This run uses the ASAP7 PDK with modified .lib files. The gates' delay, capacitance and power values were changed, so the results differ from those of the original ASAP7. The other PDK files (.lef, .gds, wire RC) are unchanged.

### src/rtl/multicycle_control.sv
// Multicycle processor control unit: FETCH/DECODE/EXECUTE/MEMORY/WRITEBACK sequencer
// with bounded memory waits and one-cycle retire/illegal/timeout event pulses.
module multicycle_control #(
  parameter int OPW         = 6,
  parameter int MEM_TIMEOUT = 15
) (
  input  logic           clk,
  input  logic           rst,
  input  logic [OPW-1:0] opcode,
  input  logic           mem_ready,
  output logic           RegDst,
  output logic           ALUSrc,
  output logic           MemtoReg,
  output logic           RegWrite,
  output logic           MemRead,
  output logic           MemWrite,
  output logic           Branch,
  output logic           BranchEqual,
  output logic           BranchNotEqual,
  output logic           Jump,
  output logic [1:0]     ALUOp,
  output logic           PCWrite,
  output logic           IRWrite,
  output logic [2:0]     state,
  output logic           retire,
  output logic           illegal,
  output logic           timeout
);

  typedef enum logic [2:0] {
    FETCH     = 3'd0,
    DECODE    = 3'd1,
    EXECUTE   = 3'd2,
    MEMORY    = 3'd3,
    WRITEBACK = 3'd4
  } state_t;

  typedef enum logic [2:0] {
    C_RTYPE = 3'd0,
    C_ADDI  = 3'd1,
    C_LW    = 3'd2,
    C_SW    = 3'd3,
    C_BEQ   = 3'd4,
    C_BNE   = 3'd5,
    C_J     = 3'd6,
    C_ILL   = 3'd7
  } class_t;

  localparam logic [7:0] WAIT_LAST = 8'(MEM_TIMEOUT - 1);

  // Full-width compare so any nonzero upper opcode bit falls through to illegal.
  function automatic class_t decode_op(input logic [OPW-1:0] op);
    class_t c;
    case (op)
      OPW'(6'h00): c = C_RTYPE;
      OPW'(6'h08): c = C_ADDI;
      OPW'(6'h23): c = C_LW;
      OPW'(6'h2B): c = C_SW;
      OPW'(6'h04): c = C_BEQ;
      OPW'(6'h05): c = C_BNE;
      OPW'(6'h02): c = C_J;
      default:     c = C_ILL;
    endcase
    return c;
  endfunction

  state_t     state_r;
  class_t     class_r;
  logic [7:0] cnt_r;
  class_t     dec_s;
  logic       rdy_s;
  logic       wait_s;
  logic       tmo_s;

  // Reset masks mem_ready so no load strobe can fire while rst is low.
  assign dec_s  = decode_op(opcode);
  assign rdy_s  = mem_ready & rst;
  assign wait_s = (state_r == FETCH) || (state_r == MEMORY);
  assign tmo_s  = wait_s & rst & ~mem_ready & (cnt_r == WAIT_LAST);
  assign state  = state_r;

  // Sequencer: state, latched instruction class and memory wait counter.
  always_ff @(posedge clk or negedge rst) begin
    if (!rst) begin
      state_r <= FETCH;
      class_r <= C_ILL;
      cnt_r   <= 8'd0;
    end else begin
      case (state_r)
        FETCH: begin
          if (rdy_s) begin
            state_r <= DECODE;
            cnt_r   <= 8'd0;
          end else if (tmo_s) begin
            state_r <= FETCH;
            cnt_r   <= 8'd0;
          end else begin
            cnt_r   <= cnt_r + 8'd1;
          end
        end
        DECODE: begin
          class_r <= dec_s;
          cnt_r   <= 8'd0;
          if (dec_s == C_J || dec_s == C_ILL) state_r <= FETCH;
          else                                state_r <= EXECUTE;
        end
        EXECUTE: begin
          cnt_r <= 8'd0;
          case (class_r)
            C_RTYPE, C_ADDI: state_r <= WRITEBACK;
            C_LW, C_SW:      state_r <= MEMORY;
            default:         state_r <= FETCH;
          endcase
        end
        MEMORY: begin
          if (rdy_s) begin
            state_r <= (class_r == C_LW) ? WRITEBACK : FETCH;
            cnt_r   <= 8'd0;
          end else if (tmo_s) begin
            state_r <= FETCH;
            cnt_r   <= 8'd0;
          end else begin
            cnt_r   <= cnt_r + 8'd1;
          end
        end
        WRITEBACK: begin
          state_r <= FETCH;
          cnt_r   <= 8'd0;
        end
        default: begin
          state_r <= FETCH;
          cnt_r   <= 8'd0;
        end
      endcase
    end
  end

  // Strobe decode from the registered state; load/complete strobes follow mem_ready in-cycle.
  always_comb begin
    RegDst         = 1'b0;
    ALUSrc         = 1'b0;
    MemtoReg       = 1'b0;
    RegWrite       = 1'b0;
    MemRead        = 1'b0;
    MemWrite       = 1'b0;
    Branch         = 1'b0;
    BranchEqual    = 1'b0;
    BranchNotEqual = 1'b0;
    Jump           = 1'b0;
    ALUOp          = 2'b00;
    PCWrite        = 1'b0;
    IRWrite        = 1'b0;
    retire         = 1'b0;
    illegal        = 1'b0;
    timeout        = 1'b0;
    case (state_r)
      FETCH: begin
        MemRead = 1'b1;
        IRWrite = rdy_s;
        PCWrite = rdy_s;
        timeout = tmo_s;
      end
      DECODE: begin
        if (dec_s == C_J) begin
          Jump    = 1'b1;
          PCWrite = 1'b1;
          retire  = 1'b1;
        end else if (dec_s == C_ILL) begin
          illegal = 1'b1;
        end else begin
          illegal = 1'b0;
        end
      end
      EXECUTE: begin
        case (class_r)
          C_RTYPE:             ALUOp = 2'b10;
          C_ADDI, C_LW, C_SW:  ALUSrc = 1'b1;
          C_BEQ: begin
            ALUOp       = 2'b01;
            Branch      = 1'b1;
            BranchEqual = 1'b1;
            retire      = 1'b1;
          end
          C_BNE: begin
            ALUOp          = 2'b01;
            Branch         = 1'b1;
            BranchNotEqual = 1'b1;
            retire         = 1'b1;
          end
          default: ALUOp = 2'b00;
        endcase
      end
      MEMORY: begin
        ALUSrc   = 1'b1;
        MemRead  = (class_r == C_LW);
        MemWrite = (class_r == C_SW);
        retire   = rdy_s & (class_r == C_SW);
        timeout  = tmo_s;
      end
      WRITEBACK: begin
        RegWrite = 1'b1;
        retire   = 1'b1;
        case (class_r)
          C_RTYPE: begin
            ALUOp  = 2'b10;
            RegDst = 1'b1;
          end
          C_ADDI: ALUSrc = 1'b1;
          C_LW: begin
            ALUSrc   = 1'b1;
            MemtoReg = 1'b1;
          end
          default: ALUOp = 2'b00;
        endcase
      end
      default: MemRead = 1'b0;
    endcase
  end

endmodule
### config.mk
export PLATFORM = asap7
export DESIGN_NAME = multicycle_control
export DESIGN_NICKNAME = d
export VERILOG_FILES = /design/src/rtl/multicycle_control.sv
export SDC_FILE = /design/constraint.sdc
export NUM_CORES = 1
export LEC_CHECK = 0
export ABC_AREA = 1
export BUFFER_PORTS_ARGS = -buffer_cell BUFx2_ASAP7_75t_R
export CORE_MARGIN = 1
export CORE_UTILIZATION = 30
export CORNER = TC
export CTS_CLUSTER_DIAMETER = 20
export DETAILED_ROUTE_END_ITERATION = 7
export GPL_TIMING_DRIVEN = 0
export HOLD_SLACK_MARGIN = 5.0
export PLACE_DENSITY = 0.5
export SYNTH_ARGS = -nofsm -noshare
export SYNTH_HDL_FRONTEND = slang
export SYNTH_SLANG_ARGS = --single-unit
export TC_NLDM_LIB_FILES = /design/modified/asap7sc7p5t_AO_RVT_TT_nldm_211120.lib /design/modified/asap7sc7p5t_INVBUF_RVT_TT_nldm_220122.lib /design/modified/asap7sc7p5t_OA_RVT_TT_nldm_211120.lib /design/modified/asap7sc7p5t_SIMPLE_RVT_TT_nldm_211120.lib /design/modified/asap7sc7p5t_SEQ_RVT_TT_nldm_220123.lib
### constraint.sdc
# times in ps, capacitances in fF
create_clock -name clk -period 550 [get_ports clk]
set_input_delay 27.5 -clock clk [delete_from_list [all_inputs] [get_ports clk]]
set_output_delay 27.5 -clock clk [all_outputs]
set_load 10 [all_outputs]
### asap7_excerpts/config.mk
# Excerpt of asap7/config.mk
# A value set with ?= is a default, which the design's own settings replace.
export DONT_USE_CELLS          = *x1p*_ASAP7* *xp*_ASAP7*
export DONT_USE_CELLS          += SDF* ICG*
export IO_PLACER_H             ?= M4
export IO_PLACER_V             ?= M5
export PLACE_DENSITY ?= 0.60
export MIN_ROUTING_LAYER       ?= M2
export MIN_CLK_ROUTING_LAYER   ?= M4
export MAX_ROUTING_LAYER       ?= M7
### asap7_excerpts/tech.lef
# Excerpt of asap7/lef/asap7_tech_1x_201209.lef
LAYER M1
  TYPE ROUTING ;
  DIRECTION VERTICAL ;
  PITCH 0.036 ;
  WIDTH 0.018 ;
END M1
LAYER M2
  TYPE ROUTING ;
  DIRECTION HORIZONTAL ;
  WIDTH 0.018 ;
  PITCH 0.045 0.036 ;
END M2
LAYER M3
  TYPE ROUTING ;
  DIRECTION VERTICAL ;
  PITCH 0.036 ;
  WIDTH 0.018 ;
END M3
LAYER M4
  TYPE ROUTING ;
  DIRECTION HORIZONTAL ;
  PITCH 0.048 ;
  WIDTH 0.024 ;
END M4
LAYER M5
  TYPE ROUTING ;
  DIRECTION VERTICAL ;
  PITCH 0.048 ;
  WIDTH 0.024 ;
END M5
LAYER M6
  TYPE ROUTING ;
  DIRECTION HORIZONTAL ;
  PITCH 0.064 ;
  WIDTH 0.032 ;
END M6
LAYER M7
  TYPE ROUTING ;
  DIRECTION VERTICAL ;
  PITCH 0.064 ;
  WIDTH 0.032 ;
  TYPE ROUTING ;
  DIRECTION VERTICAL ;
END M7
# Excerpt of asap7/lef/asap7sc7p5t_28_R_1x_220121a.lef
SITE asap7sc7p5t
  CLASS CORE ;
  SIZE 0.054 BY 0.270 ;
END asap7sc7p5t
### asap7_excerpts/setRC.tcl
# Excerpt of asap7/setRC.tcl
# Resistance in kohm and capacitance in fF, per um of wire. Final timing uses extracted values instead.
set_layer_rc -layer M2 -resistance 4.62311E-02 -capacitance 1.84542E-01
set_layer_rc -layer M3 -resistance 3.63251E-02 -capacitance 1.53955E-01
set_layer_rc -layer M4 -resistance 2.03083E-02 -capacitance 1.89434E-01
set_layer_rc -layer M5 -resistance 1.93005E-02 -capacitance 1.71593E-01
set_layer_rc -layer M6 -resistance 1.18619E-02 -capacitance 1.76146E-01
set_layer_rc -layer M7 -resistance 1.25311E-02 -capacitance 1.47030E-01
set_wire_rc -signal -resistance 3.23151E-02 -capacitance 1.73323E-01
set_wire_rc -clock -resistance 5.13971E-02 -capacitance 1.44549E-01
### asap7_excerpts/modified/cells.lib
/* modified .lib (not the original values) */
/* Excerpt of the modified library that the flow read. Cells: for some kinds of gate, the type with
   the most total area after synthesis (run 1). Some cells of the worst setup path after synthesis
   (run 1) are included. Delay tables are given for some arcs of that path, cut to the rows and
   columns near its slews and loads. Where several tables fit an arc's edges, the slowest sets its
   delay; tables that set no delay on this path are left out. The other tables are samples, cut to
   their first index points. Units and nominal conditions, the same in each file, are given once.
   Everything else is left out. */
/* /design/modified/asap7sc7p5t_AO_RVT_TT_nldm_211120.lib (modified) */
library (asap7sc7p5t_AO_RVT_TT_nldm_211120) {
  delay_model : table_lookup;
  capacitive_load_unit (1,ff);
  leakage_power_unit : "1pW";
  time_unit : "1ps";
  voltage_unit : "1V";
  nom_voltage : 0.7;
  lu_table_template (delay_template_7x7_x1) {
    variable_1 : input_net_transition;
    variable_2 : total_output_net_capacitance;
  }
  cell (AO21x1_ASAP7_75t_R) {
    area : 0.08748;
    pin (Y) {
      direction : output;
      function : "(A1 * A2) + (B)";
      max_capacitance : 46.08;
      timing () {
        related_pin : "B";
        timing_sense : positive_unate;
        timing_type : combinational;
        when : "(!A1 * A2)";
        cell_rise (delay_template_7x7_x1) {
          index_1 ("40, 80, 160");
          index_2 ("5.76, 11.52, 23.04");
          values ( \
            "51.4378, 78.5168, 132.566", \
            "58.2028, 85.4232, 139.497", \
            "67.2113, 94.3637, 148.675" \
          );
        }
      }
    }
    pin (A1) {
      direction : input;
      capacitance : 0.611627;
      rise_capacitance : 0.611627;
      fall_capacitance : 0.602227;
    }
    pin (A2) {
      direction : input;
      capacitance : 0.627022;
      rise_capacitance : 0.627022;
      fall_capacitance : 0.626571;
    }
    pin (B) {
      direction : input;
      capacitance : 0.627811;
      rise_capacitance : 0.620961;
      fall_capacitance : 0.627811;
    }
  }
  cell (AOI21x1_ASAP7_75t_R) {
    area : 0.11664;
    leakage_power () {
      value : 85.0625;
    }
    pin (Y) {
      direction : output;
      function : "(!A1 * !B) + (!A2 * !B)";
      max_capacitance : 23.04;
    }
    pin (A1) {
      direction : input;
      capacitance : 1.22377;
      rise_capacitance : 1.20871;
      fall_capacitance : 1.22377;
    }
    pin (A2) {
      direction : input;
      capacitance : 1.05962;
      rise_capacitance : 1.05962;
      fall_capacitance : 1.05871;
    }
    pin (B) {
      direction : input;
      capacitance : 1.24781;
      rise_capacitance : 1.24781;
      fall_capacitance : 1.24564;
    }
  }
}
/* /design/modified/asap7sc7p5t_INVBUF_RVT_TT_nldm_220122.lib (modified) */
library (asap7sc7p5t_INVBUF_RVT_TT_nldm_211120) {
  lu_table_template (delay_template_7x7_x1) {
    variable_1 : input_net_transition;
    variable_2 : total_output_net_capacitance;
  }
  cell (BUFx16f_ASAP7_75t_R) {
    area : 0.32076;
    leakage_power () {
      value : 798.08;
    }
    pin (Y) {
      direction : output;
      function : "A";
      max_capacitance : 737.28;
    }
    pin (A) {
      direction : input;
      capacitance : 2.55264;
      rise_capacitance : 2.55228;
      fall_capacitance : 2.55264;
    }
  }
  cell (BUFx3_ASAP7_75t_R) {
    area : 0.08748;
    pin (Y) {
      direction : output;
      function : "A";
      max_capacitance : 92.16;
      timing () {
        related_pin : "A";
        timing_sense : positive_unate;
        timing_type : combinational;
        cell_rise (delay_template_7x7_x1) {
          index_1 ("10, 20, 40");
          index_2 ("11.52, 23.04");
          values ( \
            "53.0991, 78.9064", \
            "58.3988, 84.2155", \
            "67.583, 93.3722" \
          );
        }
      }
    }
    pin (A) {
      direction : input;
      capacitance : 0.686253;
      rise_capacitance : 0.686253;
      fall_capacitance : 0.686227;
    }
  }
  cell (INVx1_ASAP7_75t_R) {
    area : 0.04374;
    leakage_power () {
      value : 23.0215;
    }
    pin (Y) {
      direction : output;
      function : "!A";
      max_capacitance : 46.08;
      timing () {
        related_pin : "A";
        timing_sense : negative_unate;
        timing_type : combinational;
        cell_rise (delay_template_7x7_x1) {
          index_1 ("40, 80");
          index_2 ("5.76, 11.52");
          values ( \
            "63.5394, 99.3957", \
            "86.3682, 123.946" \
          );
        }
      }
    }
    pin (A) {
      direction : input;
      capacitance : 0.737714;
      rise_capacitance : 0.737714;
      fall_capacitance : 0.73738;
    }
  }
}
/* /design/modified/asap7sc7p5t_OA_RVT_TT_nldm_211120.lib (modified) */
library (asap7sc7p5t_OA_RVT_TT_nldm_211120) {
  lu_table_template (delay_template_7x7_x1) {
    variable_1 : input_net_transition;
    variable_2 : total_output_net_capacitance;
  }
  cell (OAI21x1_ASAP7_75t_R) {
    area : 0.11664;
    leakage_power () {
      value : 107.865;
    }
    pin (Y) {
      direction : output;
      function : "(!A1 * !A2) + (!B)";
      max_capacitance : 46.08;
      timing () {
        related_pin : "A1";
        timing_sense : negative_unate;
        timing_type : combinational;
        cell_rise (delay_template_7x7_x1) {
          index_1 ("5, 10, 20");
          index_2 ("0.72, 1.44");
          values ( \
            "18.3902, 23.4629", \
            "21.0905, 26.2141", \
            "26.6915, 32.0809" \
          );
        }
      }
    }
    pin (A1) {
      direction : input;
      capacitance : 1.10128;
      rise_capacitance : 1.10128;
      fall_capacitance : 1.08608;
    }
    pin (A2) {
      direction : input;
      capacitance : 0.942972;
      rise_capacitance : 0.942972;
      fall_capacitance : 0.942898;
    }
    pin (B) {
      direction : input;
      capacitance : 1.23818;
      rise_capacitance : 1.23606;
      fall_capacitance : 1.23818;
    }
  }
}
/* /design/modified/asap7sc7p5t_SIMPLE_RVT_TT_nldm_211120.lib (modified) */
library (asap7sc7p5t_SIMPLE_RVT_TT_nldm_211120) {
  lu_table_template (delay_template_7x7_x1) {
    variable_1 : input_net_transition;
    variable_2 : total_output_net_capacitance;
  }
  power_lut_template (power_template_7x7_x1) {
    variable_1 : input_transition_time;
    variable_2 : total_output_net_capacitance;
  }
  cell (AND2x2_ASAP7_75t_R) {
    area : 0.08748;
    pin (Y) {
      direction : output;
      function : "(A * B)";
      max_capacitance : 92.16;
      timing () {
        related_pin : "B";
        timing_sense : positive_unate;
        timing_type : combinational;
        cell_rise (delay_template_7x7_x1) {
          index_1 ("20, 40, 80");
          index_2 ("2.88, 5.76, 11.52");
          values ( \
            "32.0959, 39.3913, 53.0235", \
            "38.1082, 45.4875, 59.071", \
            "45.9725, 53.4084, 67.1452" \
          );
        }
      }
    }
    pin (A) {
      direction : input;
      capacitance : 0.420494;
      rise_capacitance : 0.420494;
      fall_capacitance : 0.40899;
    }
    pin (B) {
      direction : input;
      capacitance : 0.4579;
      rise_capacitance : 0.457642;
      fall_capacitance : 0.4579;
    }
  }
  cell (AND3x1_ASAP7_75t_R) {
    area : 0.08748;
    leakage_power () {
      value : 63.4788;
    }
    pin (Y) {
      direction : output;
      function : "(A * B * C)";
      max_capacitance : 46.08;
      timing () {
        related_pin : "A";
        timing_sense : positive_unate;
        timing_type : combinational;
        cell_rise (delay_template_7x7_x1) {
          index_1 ("40, 80, 160");
          index_2 ("0.72, 1.44");
          values ( \
            "35.8881, 40.3324", \
            "43.5313, 47.9846", \
            "54.3206, 58.9333" \
          );
        }
      }
      internal_power () {
        related_pin : "C";
        rise_power (power_template_7x7_x1) {
          index_1 ("5, 10");
          index_2 ("0.72, 1.44, 2.88");
          values ( \
            "0.0701894, 0.0732511, 0.076542", \
            "0.0678812, 0.0708027, 0.0741133" \
          );
        }
      }
    }
    pin (A) {
      direction : input;
      capacitance : 0.513087;
      rise_capacitance : 0.512519;
      fall_capacitance : 0.513087;
    }
    pin (B) {
      direction : input;
      capacitance : 0.481123;
      rise_capacitance : 0.481123;
      fall_capacitance : 0.470758;
    }
    pin (C) {
      direction : input;
      capacitance : 0.480492;
      rise_capacitance : 0.480492;
      fall_capacitance : 0.469171;
    }
  }
  cell (NAND2x1_ASAP7_75t_R) {
    area : 0.08748;
    leakage_power () {
      value : 36.4942;
    }
    pin (Y) {
      direction : output;
      function : "(!A) + (!B)";
      max_capacitance : 46.08;
      timing () {
        related_pin : "A";
        timing_sense : negative_unate;
        timing_type : combinational;
        cell_rise (delay_template_7x7_x1) {
          index_1 ("5, 10, 20");
          index_2 ("0.72, 1.44, 2.88");
          values ( \
            "17.9524, 23.0804, 33.0824", \
            "20.92, 26.2164, 36.185", \
            "27.2487, 32.4453, 42.5374" \
          );
        }
      }
    }
    pin (A) {
      direction : input;
      capacitance : 1.0892;
      rise_capacitance : 1.0892;
      fall_capacitance : 1.04937;
    }
    pin (B) {
      direction : input;
      capacitance : 1.08936;
      rise_capacitance : 1.08773;
      fall_capacitance : 1.08936;
    }
  }
  cell (NOR2x1_ASAP7_75t_R) {
    area : 0.08748;
    leakage_power () {
      value : 45.1345;
    }
    pin (Y) {
      direction : output;
      function : "(!A * !B)";
      max_capacitance : 46.08;
      timing () {
        related_pin : "A";
        timing_sense : negative_unate;
        timing_type : combinational;
        cell_rise (delay_template_7x7_x1) {
          index_1 ("5, 10");
          index_2 ("0.72, 1.44, 2.88");
          values ( \
            "13.1995, 17.1897, 25.0504", \
            "15.338, 19.3596, 27.2612" \
          );
        }
      }
      internal_power () {
        related_pin : "B";
        rise_power (power_template_7x7_x1) {
          index_1 ("5, 10, 20");
          index_2 ("0.72, 1.44");
          values ( \
            "0.148253, 0.151158", \
            "0.143552, 0.148023", \
            "0.140325, 0.142708" \
          );
        }
      }
    }
    pin (A) {
      direction : input;
      capacitance : 0.89121;
      rise_capacitance : 0.857731;
      fall_capacitance : 0.89121;
    }
    pin (B) {
      direction : input;
      capacitance : 0.90529;
      rise_capacitance : 0.90529;
      fall_capacitance : 0.903092;
    }
  }
  cell (TIEHIx1_ASAP7_75t_R) {
    area : 0.04374;
    leakage_power () {
      value : 0.675161;
    }
    pin (H) {
      direction : output;
      function : "1";
    }
  }
  cell (XOR2x2_ASAP7_75t_R) {
    area : 0.16038;
    leakage_power () {
      value : 189.043;
    }
    pin (Y) {
      direction : output;
      function : "(A * !B) + (!A * B)";
      max_capacitance : 92.16;
      timing () {
        related_pin : "A";
        timing_sense : positive_unate;
        timing_type : combinational;
        when : "!B";
        cell_rise (delay_template_7x7_x1) {
          index_1 ("5, 10, 20");
          index_2 ("1.44, 2.88, 5.76");
          values ( \
            "23.5173, 27.5057, 34.3412", \
            "24.7488, 28.7345, 35.5699", \
            "27.0324, 30.9995, 37.811" \
          );
        }
      }
    }
    pin (A) {
      direction : input;
      capacitance : 0.966879;
      rise_capacitance : 0.881104;
      fall_capacitance : 0.966879;
    }
    pin (B) {
      direction : input;
      capacitance : 1.02063;
      rise_capacitance : 1.02063;
      fall_capacitance : 1.01255;
    }
  }
}
/* /design/modified/asap7sc7p5t_SEQ_RVT_TT_nldm_220123.lib (modified) */
library (asap7sc7p5t_SEQ_RVT_TT_nldm_220123) {
  lu_table_template (delay_template_7x7) {
    variable_1 : input_net_transition;
    variable_2 : total_output_net_capacitance;
  }
  power_lut_template (passive_power_template_7x1) {
    variable_1 : input_transition_time;
  }
  cell (DFFASRHQNx1_ASAP7_75t_R) {
    area : 0.37908;
    leakage_power () {
      value : 201.988;
    }
    pin (QN) {
      direction : output;
      function : "IQN";
      max_capacitance : 46.08;
      timing () {
        related_pin : "CLK";
        timing_sense : non_unate;
        timing_type : rising_edge;
        cell_fall (delay_template_7x7) {
          index_1 ("5, 10");
          index_2 ("2.88, 5.76");
          values ( \
            "115.612, 138.71", \
            "118.586, 141.684" \
          );
        }
      }
    }
    pin (CLK) {
      direction : input;
      capacitance : 0.50456;
      rise_capacitance : 0.50456;
      fall_capacitance : 0.502595;
      internal_power () {
        when : "(!D * !RESETN * !SETN * !QN)";
        rise_power (passive_power_template_7x1) {
          index_1 ("5, 10, 20");
          values ( \
            "0.259004, 0.256185, 0.251451" \
          );
        }
      }
    }
    pin (D) {
      direction : input;
      capacitance : 0.61223;
      rise_capacitance : 0.61223;
      fall_capacitance : 0.609043;
    }
    pin (RESETN) {
      direction : input;
      capacitance : 0.806371;
      rise_capacitance : 0.806371;
      fall_capacitance : 0.803683;
    }
    pin (SETN) {
      direction : input;
      capacitance : 1.1766;
      rise_capacitance : 1.17419;
      fall_capacitance : 1.1766;
    }
    ff (IQN,IQNN) {
      clear : "!SETN";
      clocked_on : "CLK";
      next_state : "!D";
      preset : "!RESETN";
    }
  }
}
(results with the modified .lib)
# --- The excerpt's cells in the synthesized netlist (run 1) ---
synth_cell_usage:
  columns: ["lib_cell", "n", "area_um2"]
  rows:
  - ["DFFASRHQNx1", 14, 5.307]
  - ["AND3x1", 17, 1.487]
  - ["NOR2x1", 16, 1.400]
  - ["AND2x2", 14, 1.225]
  - ["INVx1", 27, 1.181]
  - ["AOI21x1", 9, 1.050]
  - ["AO21x1", 8, 0.700]
  - ["NAND2x1", 6, 0.525]
  - ["BUFx16f", 1, 0.321]
  - ["XOR2x2", 2, 0.321]
  - ["OAI21x1", 2, 0.233]
  - ["BUFx3", 1, 0.087]
  - ["TIEHIx1", 1, 0.044]
  - ["types not in the excerpt (16)", 25, 3.135]
  - ["all cells", 143, 17.015]

# --- Worst setup path after synthesis (run 1), arc by arc ---
# No wires, ideal clock.
synth_path_start:
  kind: "register to output"
  launch_clk_at_ps: 0.0
synth_path_arcs:
  columns: ["lib_cell", "pins", "edges", "input_transition_ps", "load_fF", "arc_delay_ps", "t_out_ps"]
  rows:
  - ["DFFASRHQNx1", "CLK to QN", "rise to fall", 0.0, 3.01, 113.7, 113.7]
  - ["INVx1", "A to Y", "fall to rise", 67.1, 10.51, 109.6, 223.3]
  - ["AND3x1", "A to Y", "rise to rise", 159.6, 0.69, 54.0, 277.3]
  - ["BUFx3", "A to Y", "rise to rise", 18.5, 13.25, 61.5, 338.8]
  - ["AND2x2", "B to Y", "rise to rise", 71.6, 10.62, 63.3, 402.1]
  - ["AO21x1", "B to Y", "rise to rise", 60.2, 10.00, 74.8, 477.0]
synth_path_end:
  t_arrival_ps: 477.0
  required_ps: 522.5
  setup_slack_ps: 45.5

(results with the modified .lib)
==> flow_metrics.py, run 1 <==
metrics = {
    "run_status": {
        "status": "complete, no violations",
    },
    "logic_synthesis": {
        "synth_top_area_cell": "DFFASRHQNx1",
        "ys_warn_count": 1,
        "yosysTopAreaCellShare": 0.3119,
        "ys_ff_latch": 14,
        "postSynthCellCount": 143,
        "yosysSeqAreaShare": 0.3119,
        "synth_area_leaders": "DFFASRHQNx1 31%, AND3x1 8.7%, NOR2x1 8.2%, AND2x2 7.2%, INVx1 6.9%",
        "syn_area_um2": 17.02,
        "syn_avg_cell_area_um2": 0.1190,
        "synth_cell_types": 29,
    },
    "final_layout": {
        "seq_area_um2": 5.307,
        "multi_input_area_um2": 9.419,
        "fin_util": 0.4037,
        "finish.net_count": 202,
        "area_growth_pct": 28.88,
        "layout_commonest_cell": "BUFx2",
        "antenna_cells": 0,
        "fillers": 311,
        "drive_gt1_frac": 0.3542,
        "final_cell_mix": "36 x BUFx2, 27 x INVx1, 17 x AND3x1",
    },
    "detailed_routing": {
        "wirelength_m2_um": 132,
        "viasPerCell": 5.224,
        "postRouteAntennaNets": 0,
        "wl_per_cell_um": 1.293,
        "routed_wl_um": 318,
        "first_pass_iters": 2,
        "vias": 1285,
        "wl_m3_um": 150,
        "wl_m4_um": 20,
        "first_iter_violations": 8,
        "post-route-drc-count": 0,
    },
    "floorplan": {
        "rows": 27,
        "die_h_um": 9.531,
        "coreArea_um2": 54.33,
        "dieArea_um2": 90.84,
        "initial_utilization": 0.3132,
        "die_x_um": 9.531,
        "boundaryPins": 29,
    },
    "cts": {
        "cts_buffers": 3,
        "clkTransAtPathRegs_ps": 45,
        "clock_latency_ps": 76,
        "cts_htree_levels": 1,
        "cts_root_buf": "BUFx2",
        "cts_tree": "done",
        "clock_sinks": 14,
        "cts_buffer_depth": 2,
    },
    "critical_path": {
        "cp_data_arrival_time_ps": 504,
        "end_kind": "output pin",
        "cp_data_required_time_ps": 523,
        "reg2regPathDepth": 6,
        "critical_path.endpoint": "retire",
        "startpoint_type": "flip-flop",
        "critPathLaunch": "state[0]",
        "setup.worst_path.class": "flip-flop to output pin",
        "reg2reg_setup_slack_ps": 145,
        "r2r-start": "state[0]",
        "reg2reg_to": "cnt_r[7]",
        "path_max_fanout": 9,
    },
    "timing": {
        "finalCriticalPeriod_ps": 531.2,
        "hold_viol_final": 0,
        "setup-tns-final_ps": 0,
        "finalSetupViolations": 0,
        "rsz0062_at_grt": "no",
        "max_freq_mhz": 1883,
        "worst_slew_pin_slew_ps": 119.3,
        "skew_ps": 5.547,
        "drv_slew": 0,
        "fin_crit_sh": 0.9658,
        "relSlewSlack": 0.6272,
    },
    "flow_run": {
        "drv_cap": 0,
    },
    "hold_path": {
        "min_path_type": "input port to asynchronous set/reset pin",
    },
    "power": {
        "p_sw_mw": 0.03676,
        "p_per_area_nw_per_um2": 3616,
        "ir_drop_mv": 0.6687,
        "pwr-share-seq": 0.400,
        "p_leak_nw": 12.75,
        "p_int_mw": 0.04252,
        "clockPowerShare": 0.229,
        "switching_share": 0.4636,
        "combPwrFrac": 0.371,
    },
    "placed_design": {
        "io_buffers": 28,
        "gp_congestion": 0.5232,
        "dp_hpwl_um": 265.1,
    },
    "global_route": {
        "grt_max_degree": 15,
        "grt_pass1_vias": 1271,
        "gr-usage-all-layers": 0.04472,
        "grt_pass1_wl_um": 538,
        "overflow": 0,
    },
}
[logic make-up after synthesis]
logic type,count (synthesis),share of synthesized area
AOI/OAI and AO/OA,25,0.1688
and+or+nand+nor,65,0.3659
DFF,14,0.3119
buffers and inverters,36,0.1320
other,1,0.002571
xor gates and xnor gates,2,0.01885
[synth_stat cells]
cell	count
OAI21x1	2
AOI22x1	2
AND4x1	4
NOR3x1	3
BUFx6f	2
NOR2x2	1
INVx4	1
AO32x1	1
AND3x1	17
AOI21x1	9
BUFx16f	1
AND3x2	2
NOR2x1	16
AND3x4	1
TIEHIx1	1
AO21x1	8
AO221x1	1
BUFx3	1
AND2x2	14
INVx2	1
DFFASRHQNx1	14
INVx1	27
OA21x2	1
XOR2x2	2
AO31x2	1
NAND2x2	1
NAND2x1	6
INVx3	1
BUFx2	2
[power groups by stage]
stage | clock [mW] | sequential [mW] | combinational [mW]
floorplan | 0 | 0.0318 | 0.0240
global placement | 0 | 0.0325 | 0.0289
detailed placement | 0 | 0.0326 | 0.0290
CTS | 0.0186 | 0.0318 | 0.0295
global route | 0.0197 | 0.0322 | 0.0310
finish | 0.0181 | 0.0317 | 0.0294
[metrics by stage]
stage	hold slack (ps)	setup slack, ps	power (mW)	instance area, µm²	std cells
floorplan	-18.37	45.51	0.05579	17.58	156
global placement	37.86	106.5	0.06134	21.20	238
detailed placement	38.00	103.8	0.06162	21.20	238
CTS	5.758	2.587	0.07986	21.88	246
global route	5.166	3.251	0.08293	21.93	246
finish	4.965	18.80	0.07929	21.93	246
[layout make-up]
class,instances,area share
repair buffers,32,0.1084
well taps,54,0.07181
plain buffers,6,0.03856
flip-flops and latches,14,0.2420
tie cells,14,0.02793
multi-input cells,92,0.4295
clock buffers,4,0.01795
inverters,30,0.06383
[routing by layer]
layer,up-vias,track usage,share of wire
M3,50,0.08469,0.47
M2,684,0.1054,0.42
M4,13,0.009646,0.063
M7,-,0,0
M1,538,-,-
M6,0,0,0
M5,0,0.01823,0.044
[critical path: stages (launching register included)]
cell	delay, ps
DFFASRHQNx1	150
INVx4	30
AND3x2	43
BUFx6f	39
AND3x2	38
BUFx6f	32
NOR2x2	16
NAND2x2	25
BUFx4f	51
[what timing repair did]
item                       4_1_cts  5_1_grt
setup buffers                    0        0
hold endpoints to repair        15        0
hold buffers                     4        0
resized for setup                0        2
setup endpoints to repair        0        1
[how the worst min path moves through the flow]
stage                   start    endpoint  cells after the start
floorplan                 rst  class_r[0]                      0
global placement          rst    cnt_r[1]                      1
detailed placement        rst    cnt_r[0]                      1
CTS                       rst    cnt_r[1]                      3
global route        mem_ready    state[2]                      3
finish                    rst    cnt_r[0]                      3
[registers in the layout (all words and copies together), names as in the netlist]
register	flops
class_r	3
cnt_r	8
state	3
No activity file was read; power rests on OpenSTA's default activity.
==> run 2: changes to the inputs <==
Settings changed: ABC_AREA 1 to not set, CTS_CLUSTER_SIZE set to 25.
(results with the modified .lib)
==> flow_metrics.py, run 2 <==
metrics = {
    "run_status": {
        "status": "complete, no violations",
    },
    "final_layout": {
        "largest_reg_flops": 8,
        "fin_cells": 225,
        "drive_gt1_frac": 0.3886,
        "final_cell_area_um2": 19.76,
        "area_growth_pct": 31.93,
        "antenna_cells": 0,
        "final_cell_mix": "38 x BUFx2, 15 x INVx1, 14 x AND3x1, 14 x DFFASRHQNx1, 14 x TIEHIx1",
        "fin_util": 0.4169,
        "layout_commonest_cell": "BUFx2",
        "regMostFlops": "cnt_r",
        "fillers": 263,
        "finish.net_count": 186,
    },
    "critical_path": {
        "startpoint_type": "flip-flop",
        "crit_family": "flip-flops",
        "r2r-start": "cnt_r[1]",
        "cp_common_cell": "OR3x1",
        "cp_data_arrival_time_ps": 504,
        "end_kind": "output pin",
        "cp_data_required_time_ps": 523,
        "setup.worst_path.class": "flip-flop to output pin",
        "crit_chain": "INVx1 -> OR3x1 -> NOR2x1 -> AO21x1 -> OR3x1 -> BUFx3",
        "cpPeakStageDelay_ps": 148,
        "cp_slowest_cell": "DFFASRHQNx1",
        "reg2regPathDepth": 5,
        "path_max_fanout": 5,
        "reg2reg_to": "cnt_r[7]",
        "path_buf_inv": 2,
        "reg2reg_setup_slack_ps": 97,
    },
    "cts": {
        "cts_buffers": 3,
        "cts_buffer_depth": 2,
        "cts_tree": "done",
        "clkTransAtPathRegs_ps": 43,
        "clock_latency_ps": 77,
        "cts_htree_levels": 1,
        "cts_root_buf": "BUFx2",
        "clock_sinks": 14,
    },
    "timing": {
        "skew_ps": 6.216,
        "finalCriticalPeriod_ps": 531.3,
        "fin_crit_sh": 0.9659,
        "drv_slew": 0,
        "relSlewSlack": 0.6690,
        "hold_viol_final": 0,
        "worst_slew_pin_slew_ps": 105.9,
        "finalSetupViolations": 0,
        "max_freq_mhz": 1882,
    },
    "logic_synthesis": {
        "synth_top_area_cell": "DFFASRHQNx1",
        "yosysTopAreaCellShare": 0.3544,
        "syn_area_um2": 14.97,
        "ys_top_cells_by_count": "15 x INVx1, 14 x AND3x1, 14 x DFFASRHQNx1",
        "ys_ff_latch": 14,
        "yosysSeqAreaShare": 0.3544,
        "yosysMostFrequentCell": "INVx1",
        "synth_cell_types": 24,
        "async_reset_ff_frac": 1.000,
        "syn_avg_cell_area_um2": 0.1198,
        "ys_warn_count": 1,
        "ys.flop_type": "DFFASRHQNx1",
        "postSynthCellCount": 125,
        "synth_area_leaders": "DFFASRHQNx1 35%, AND3x1 8.2%, AND4x1 6.8%, AND2x2 6.4%, OR3x1 6.4%",
    },
    "detailed_routing": {
        "viasPerCell": 5.996,
        "first_iter_violations": 4,
        "vias": 1349,
        "routed_wl_um": 333,
        "wl_per_cell_um": 1.480,
        "postRouteAntennaNets": 0,
        "first_pass_iters": 2,
        "post-route-drc-count": 0,
    },
    "power": {
        "p_per_area_nw_per_um2": 3001,
        "power.total_mw": 0.05930,
        "ir_drop_mv": 0.5168,
        "p_leak_nw": 11.17,
    },
    "global_route": {
        "gr-usage-all-layers": 0.05135,
        "grt_pass1_wl_um": 525,
        "grt_pass1_vias": 1206,
        "overflow": 0,
        "grt_max_degree": 12,
    },
    "floorplan": {
        "boundaryPins": 29,
        "initial_utilization": 0.3160,
        "rows": 25,
        "dieArea_um2": 82.16,
        "die_x_um": 9.064,
        "coreArea_um2": 47.39,
        "die_h_um": 9.064,
    },
    "placed_design": {
        "dp_hpwl_um": 253,
        "dpl.cell_count": 216,
        "gp_congestion": 0.4966,
        "placed_area_um2": 19.04,
        "io_buffers": 28,
    },
    "hold_path": {
        "hold_path_depth": 4,
        "min_path_type": "input port to flip-flop",
        "hp-start": "opcode[4]",
        "min_to": "state[1]",
    },
    "flow_run": {
        "drv_cap": 0,
    },
}
==> run 2: cell type report <==
class,count,area [µm²],area share
multi-input cells,87,8.398,0.4251
flip-flops and latches,14,5.307,0.2686
repair buffers,34,2.537,0.1284
well taps,50,1.458,0.07380
inverters,17,0.7727,0.03911
tie cells,14,0.6124,0.03100
plain buffers,6,0.4520,0.02288
clock buffers,3,0.2187,0.01107
==> run 2: repair_timing <==
action	4_1_cts	5_1_grt
setup buffers	0	2
endpoints found under the hold margin	14	0
setup endpoints to repair	0	3
hold buffers	4	0
gates resized for setup	0	2
==> run 2: per-stage QoR <==
step / setup WS, ps / TNS, ps / hold WS (ps)
2_1_floorplan: 0.9065 / 0 / -18.37
3_3_place_gp: 106.0 / 0 / 41.30
3_5_place_dp: 108.5 / 0 / 42.07
4_1_cts: 4.873 / 0 / 5.535
5_1_grt: -0.6447 / -0.6447 / 6.684
6_report: 18.75 / 0 / 7.700
==> run 2: worst reg2reg max path: cells and delay by family (launching register included) <==
family / cells / stage delay (ps)
XOR/XNOR: 1 / 40
AND/OR/NAND/NOR: 4 / 233
flip-flops: 1 / 156
==> run 2: logic make-up (layout without fill, tap and decap cells) <==
family,after synthesis,in the layout,synth area share
XOR/XNOR,2,2,0.02142
flip-flops,14,14,0.3544
buffers and inverters,23,60,0.08179
other,1,14,0.002921
AND/OR/NAND/NOR,67,67,0.4090
AO/OA/AOI/OAI,18,18,0.1305
==> run 2: metal layers <==
metal	vias up	wire (µm)	track usage
M7	-	0	0
M6	0	0	0
M5	0	18	0.01840
M4	22	27	0.02068
M3	77	151	0.09617
M2	726	135	0.1156
M1	524	-	-
==> run 2: worst max path at each step <==
stage / endpoint / start / cells after the start
after floorplan: retire / state[1] / 5
after global placement: illegal / state[0] / 5
after detailed placement: retire / state[1] / 6
after CTS: illegal / state[0] / 5
after global routing: retire / state[1] / 6
final: retire / state[1] / 6
==> run 2: report_power, final <==
part	internal, mW	switching, mW
Combinational	0.00633	0.0120
Sequential	0.0228	0.00422
Clock	0.00373	0.0102
==> run 3: changes to the inputs <==
Settings changed: CORE_UTILIZATION 30 to 57, PLACE_DENSITY 0.5 to 0.84.
(results with the modified .lib)
==> flow_metrics.py, run 3 (same netlist as run 2, synthesis figures left out) <==
metrics = {
    "critical_path": {
        "crit_family": "flip-flops",
        "cp_data_arrival_time_ps": 511,
        "cp_slowest_cell": "DFFASRHQNx1",
        "cp_data_required_time_ps": 523,
        "critical_path_depth": 5,
        "setup.worst_path.class": "flip-flop to output pin",
        "path_buf_inv": 2,
        "reg2regPathDepth": 5,
        "cpPeakStageDelay_ps": 158,
        "path_max_fanout": 8,
        "startpoint_type": "flip-flop",
        "crit_chain": "INVx1 -> AND3x1 -> OA211x2 -> AND2x2 -> BUFx2",
        "end_kind": "output pin",
    },
    "timing": {
        "finalCriticalPeriod_ps": 538.5,
        "worst_slew_pin_slew_ps": 117.2,
        "finalSetupViolations": 0,
        "relSlewSlack": 0.6337,
        "skew_ps": 6.118,
        "drv_slew": 0,
        "max_freq_mhz": 1857,
        "setup-tns-final_ps": 0,
        "hold_viol_final": 0,
        "fin_crit_sh": 0.9790,
    },
    "detailed_routing": {
        "post-route-drc-count": 0,
        "wl_per_cell_um": 1.469,
        "wirelength_m2_um": 106,
        "postRouteAntennaNets": 0,
        "first_iter_violations": 51,
        "wl_m3_um": 163,
        "routed_wl_um": 313,
        "viasPerCell": 6.333,
        "first_pass_iters": 2,
        "vias": 1349,
        "wl_m4_um": 32,
    },
    "final_layout": {
        "finish.net_count": 187,
        "final_cell_area_um2": 19.60,
        "regMostFlops": "cnt_r",
        "layout_commonest_cell": "BUFx2",
        "largest_reg_flops": 8,
        "fin_util": 0.7943,
        "area_growth_pct": 30.86,
        "drive_gt1_frac": 0.3955,
        "fillers": 138,
        "antenna_cells": 0,
        "final_cell_mix": "39 x BUFx2, 15 x INVx1, 14 x AND3x1, 14 x DFFASRHQNx1, 14 x TIEHIx1",
    },
    "global_route": {
        "gr-usage-all-layers": 0.07735,
        "grt_max_degree": 15,
        "overflow": 0,
        "grt_pass1_wl_um": 508,
        "grt_pass1_vias": 1186,
    },
    "cts": {
        "clock_latency_ps": 79,
        "cts_htree_levels": 1,
        "clock_sinks": 14,
        "cts_tree": "done",
        "cts_buffer_depth": 2,
        "clkTransAtPathRegs_ps": 46,
        "cts_buffers": 3,
        "cts_root_buf": "BUFx2",
        "cts_resized": 0,
    },
    "power": {
        "switching_share": 0.4199,
        "clockPowerShare": 0.286,
        "p_int_mw": 0.03712,
        "ir_drop_mv": 1.864,
        "p_per_area_nw_per_um2": 3266,
        "p_sw_mw": 0.02688,
        "p_leak_nw": 11.50,
        "combPwrFrac": 0.294,
        "pwr-share-seq": 0.420,
    },
    "placed_design": {
        "dp_hpwl_um": 242.2,
        "placed_area_um2": 18.63,
        "gp_congestion": 0.5188,
        "io_buffers": 28,
    },
    "floorplan": {
        "boundaryPins": 29,
        "rows": 18,
        "die_x_um": 7.125,
        "dieArea_um2": 50.77,
        "initial_utilization": 0.6070,
        "coreArea_um2": 24.67,
        "die_h_um": 7.125,
    },
    "hold_path": {
        "min_path_type": "input port to asynchronous set/reset pin",
    },
    "flow_run": {
        "drv_cap": 0,
    },
    "run_status": {
        "status": "complete, no violations",
    },
}
==> run 3: layout make-up <==
class / count / area [µm²] / area share
plain buffers: 6 / 0.4520 / 0.02307
multi-input cells: 87 / 8.398 / 0.4286
repair buffers: 35 / 2.610 / 0.1332
flip-flops and latches: 14 / 5.307 / 0.2708
tie cells: 14 / 0.6124 / 0.03125
clock buffers: 4 / 0.3937 / 0.02009
well taps: 36 / 1.050 / 0.05357
inverters: 17 / 0.7727 / 0.03943
==> run 3: final timing paths <==
kind | from | end | slack [ps]
hold / removal | rst | cnt_r[7] | 13
min in group clk | opcode[3] | class_r[0] | 16
setup / recovery | state[0] | illegal | 12
hold reg to reg | cnt_r[6] | cnt_r[6] | 129
max in group asynchronous | rst | class_r[1] | 438
setup reg to reg | cnt_r[1] | cnt_r[7] | 91
==> run 3: metrics by stage <==
step	hold WS, ps	power (mW)	setup slack [ps]	cells
2_1_floorplan	-18.37	0.04060	0.9065	138
3_5_place_dp	39.41	0.04536	103.8	202
3_3_place_gp	38.80	0.04496	111.9	202
5_1_grt	14.27	0.06598	-1.997	213
4_1_cts	12.54	0.06306	6.279	209
6_report	12.78	0.06401	11.53	213
==> run 3: tightest hold or removal path: cells and delay by family <==
| kind | cells | cell delay [ps] |
|---|---|---|
| buffers and inverters | 3 | 140 |
==> run 3: what timing repair did <==
item                                    CTS  global route
hold buffers                              3             0
setup buffers                             0             4
endpoints found under the setup margin    0             2
hold endpoints to repair                 15             0
==> run 3: power by group through the flow <==
| stage | clock network (mW) | registers, mW | logic (mW) |
|---|---|---|---|
| after floorplan | 0 | 0.0272 | 0.0134 |
| after global placement | 0 | 0.0277 | 0.0173 |
| after detailed placement | 0 | 0.0278 | 0.0175 |
| after CTS | 0.0182 | 0.0270 | 0.0179 |
| after global routing | 0.0192 | 0.0270 | 0.0197 |
| final | 0.0183 | 0.0269 | 0.0188 |
==> run 3: per-layer routing <==
layer | vias to the layer above | part of all wire | track usage
M5 | 0 | 0.035 | 0.02645
M2 | 698 | 0.34 | 0.1734
M4 | 22 | 0.10 | 0.02504
M1 | 527 | - | -
M3 | 102 | 0.52 | 0.1528
M6 | 0 | 0 | 0
M7 | - | 0 | 0
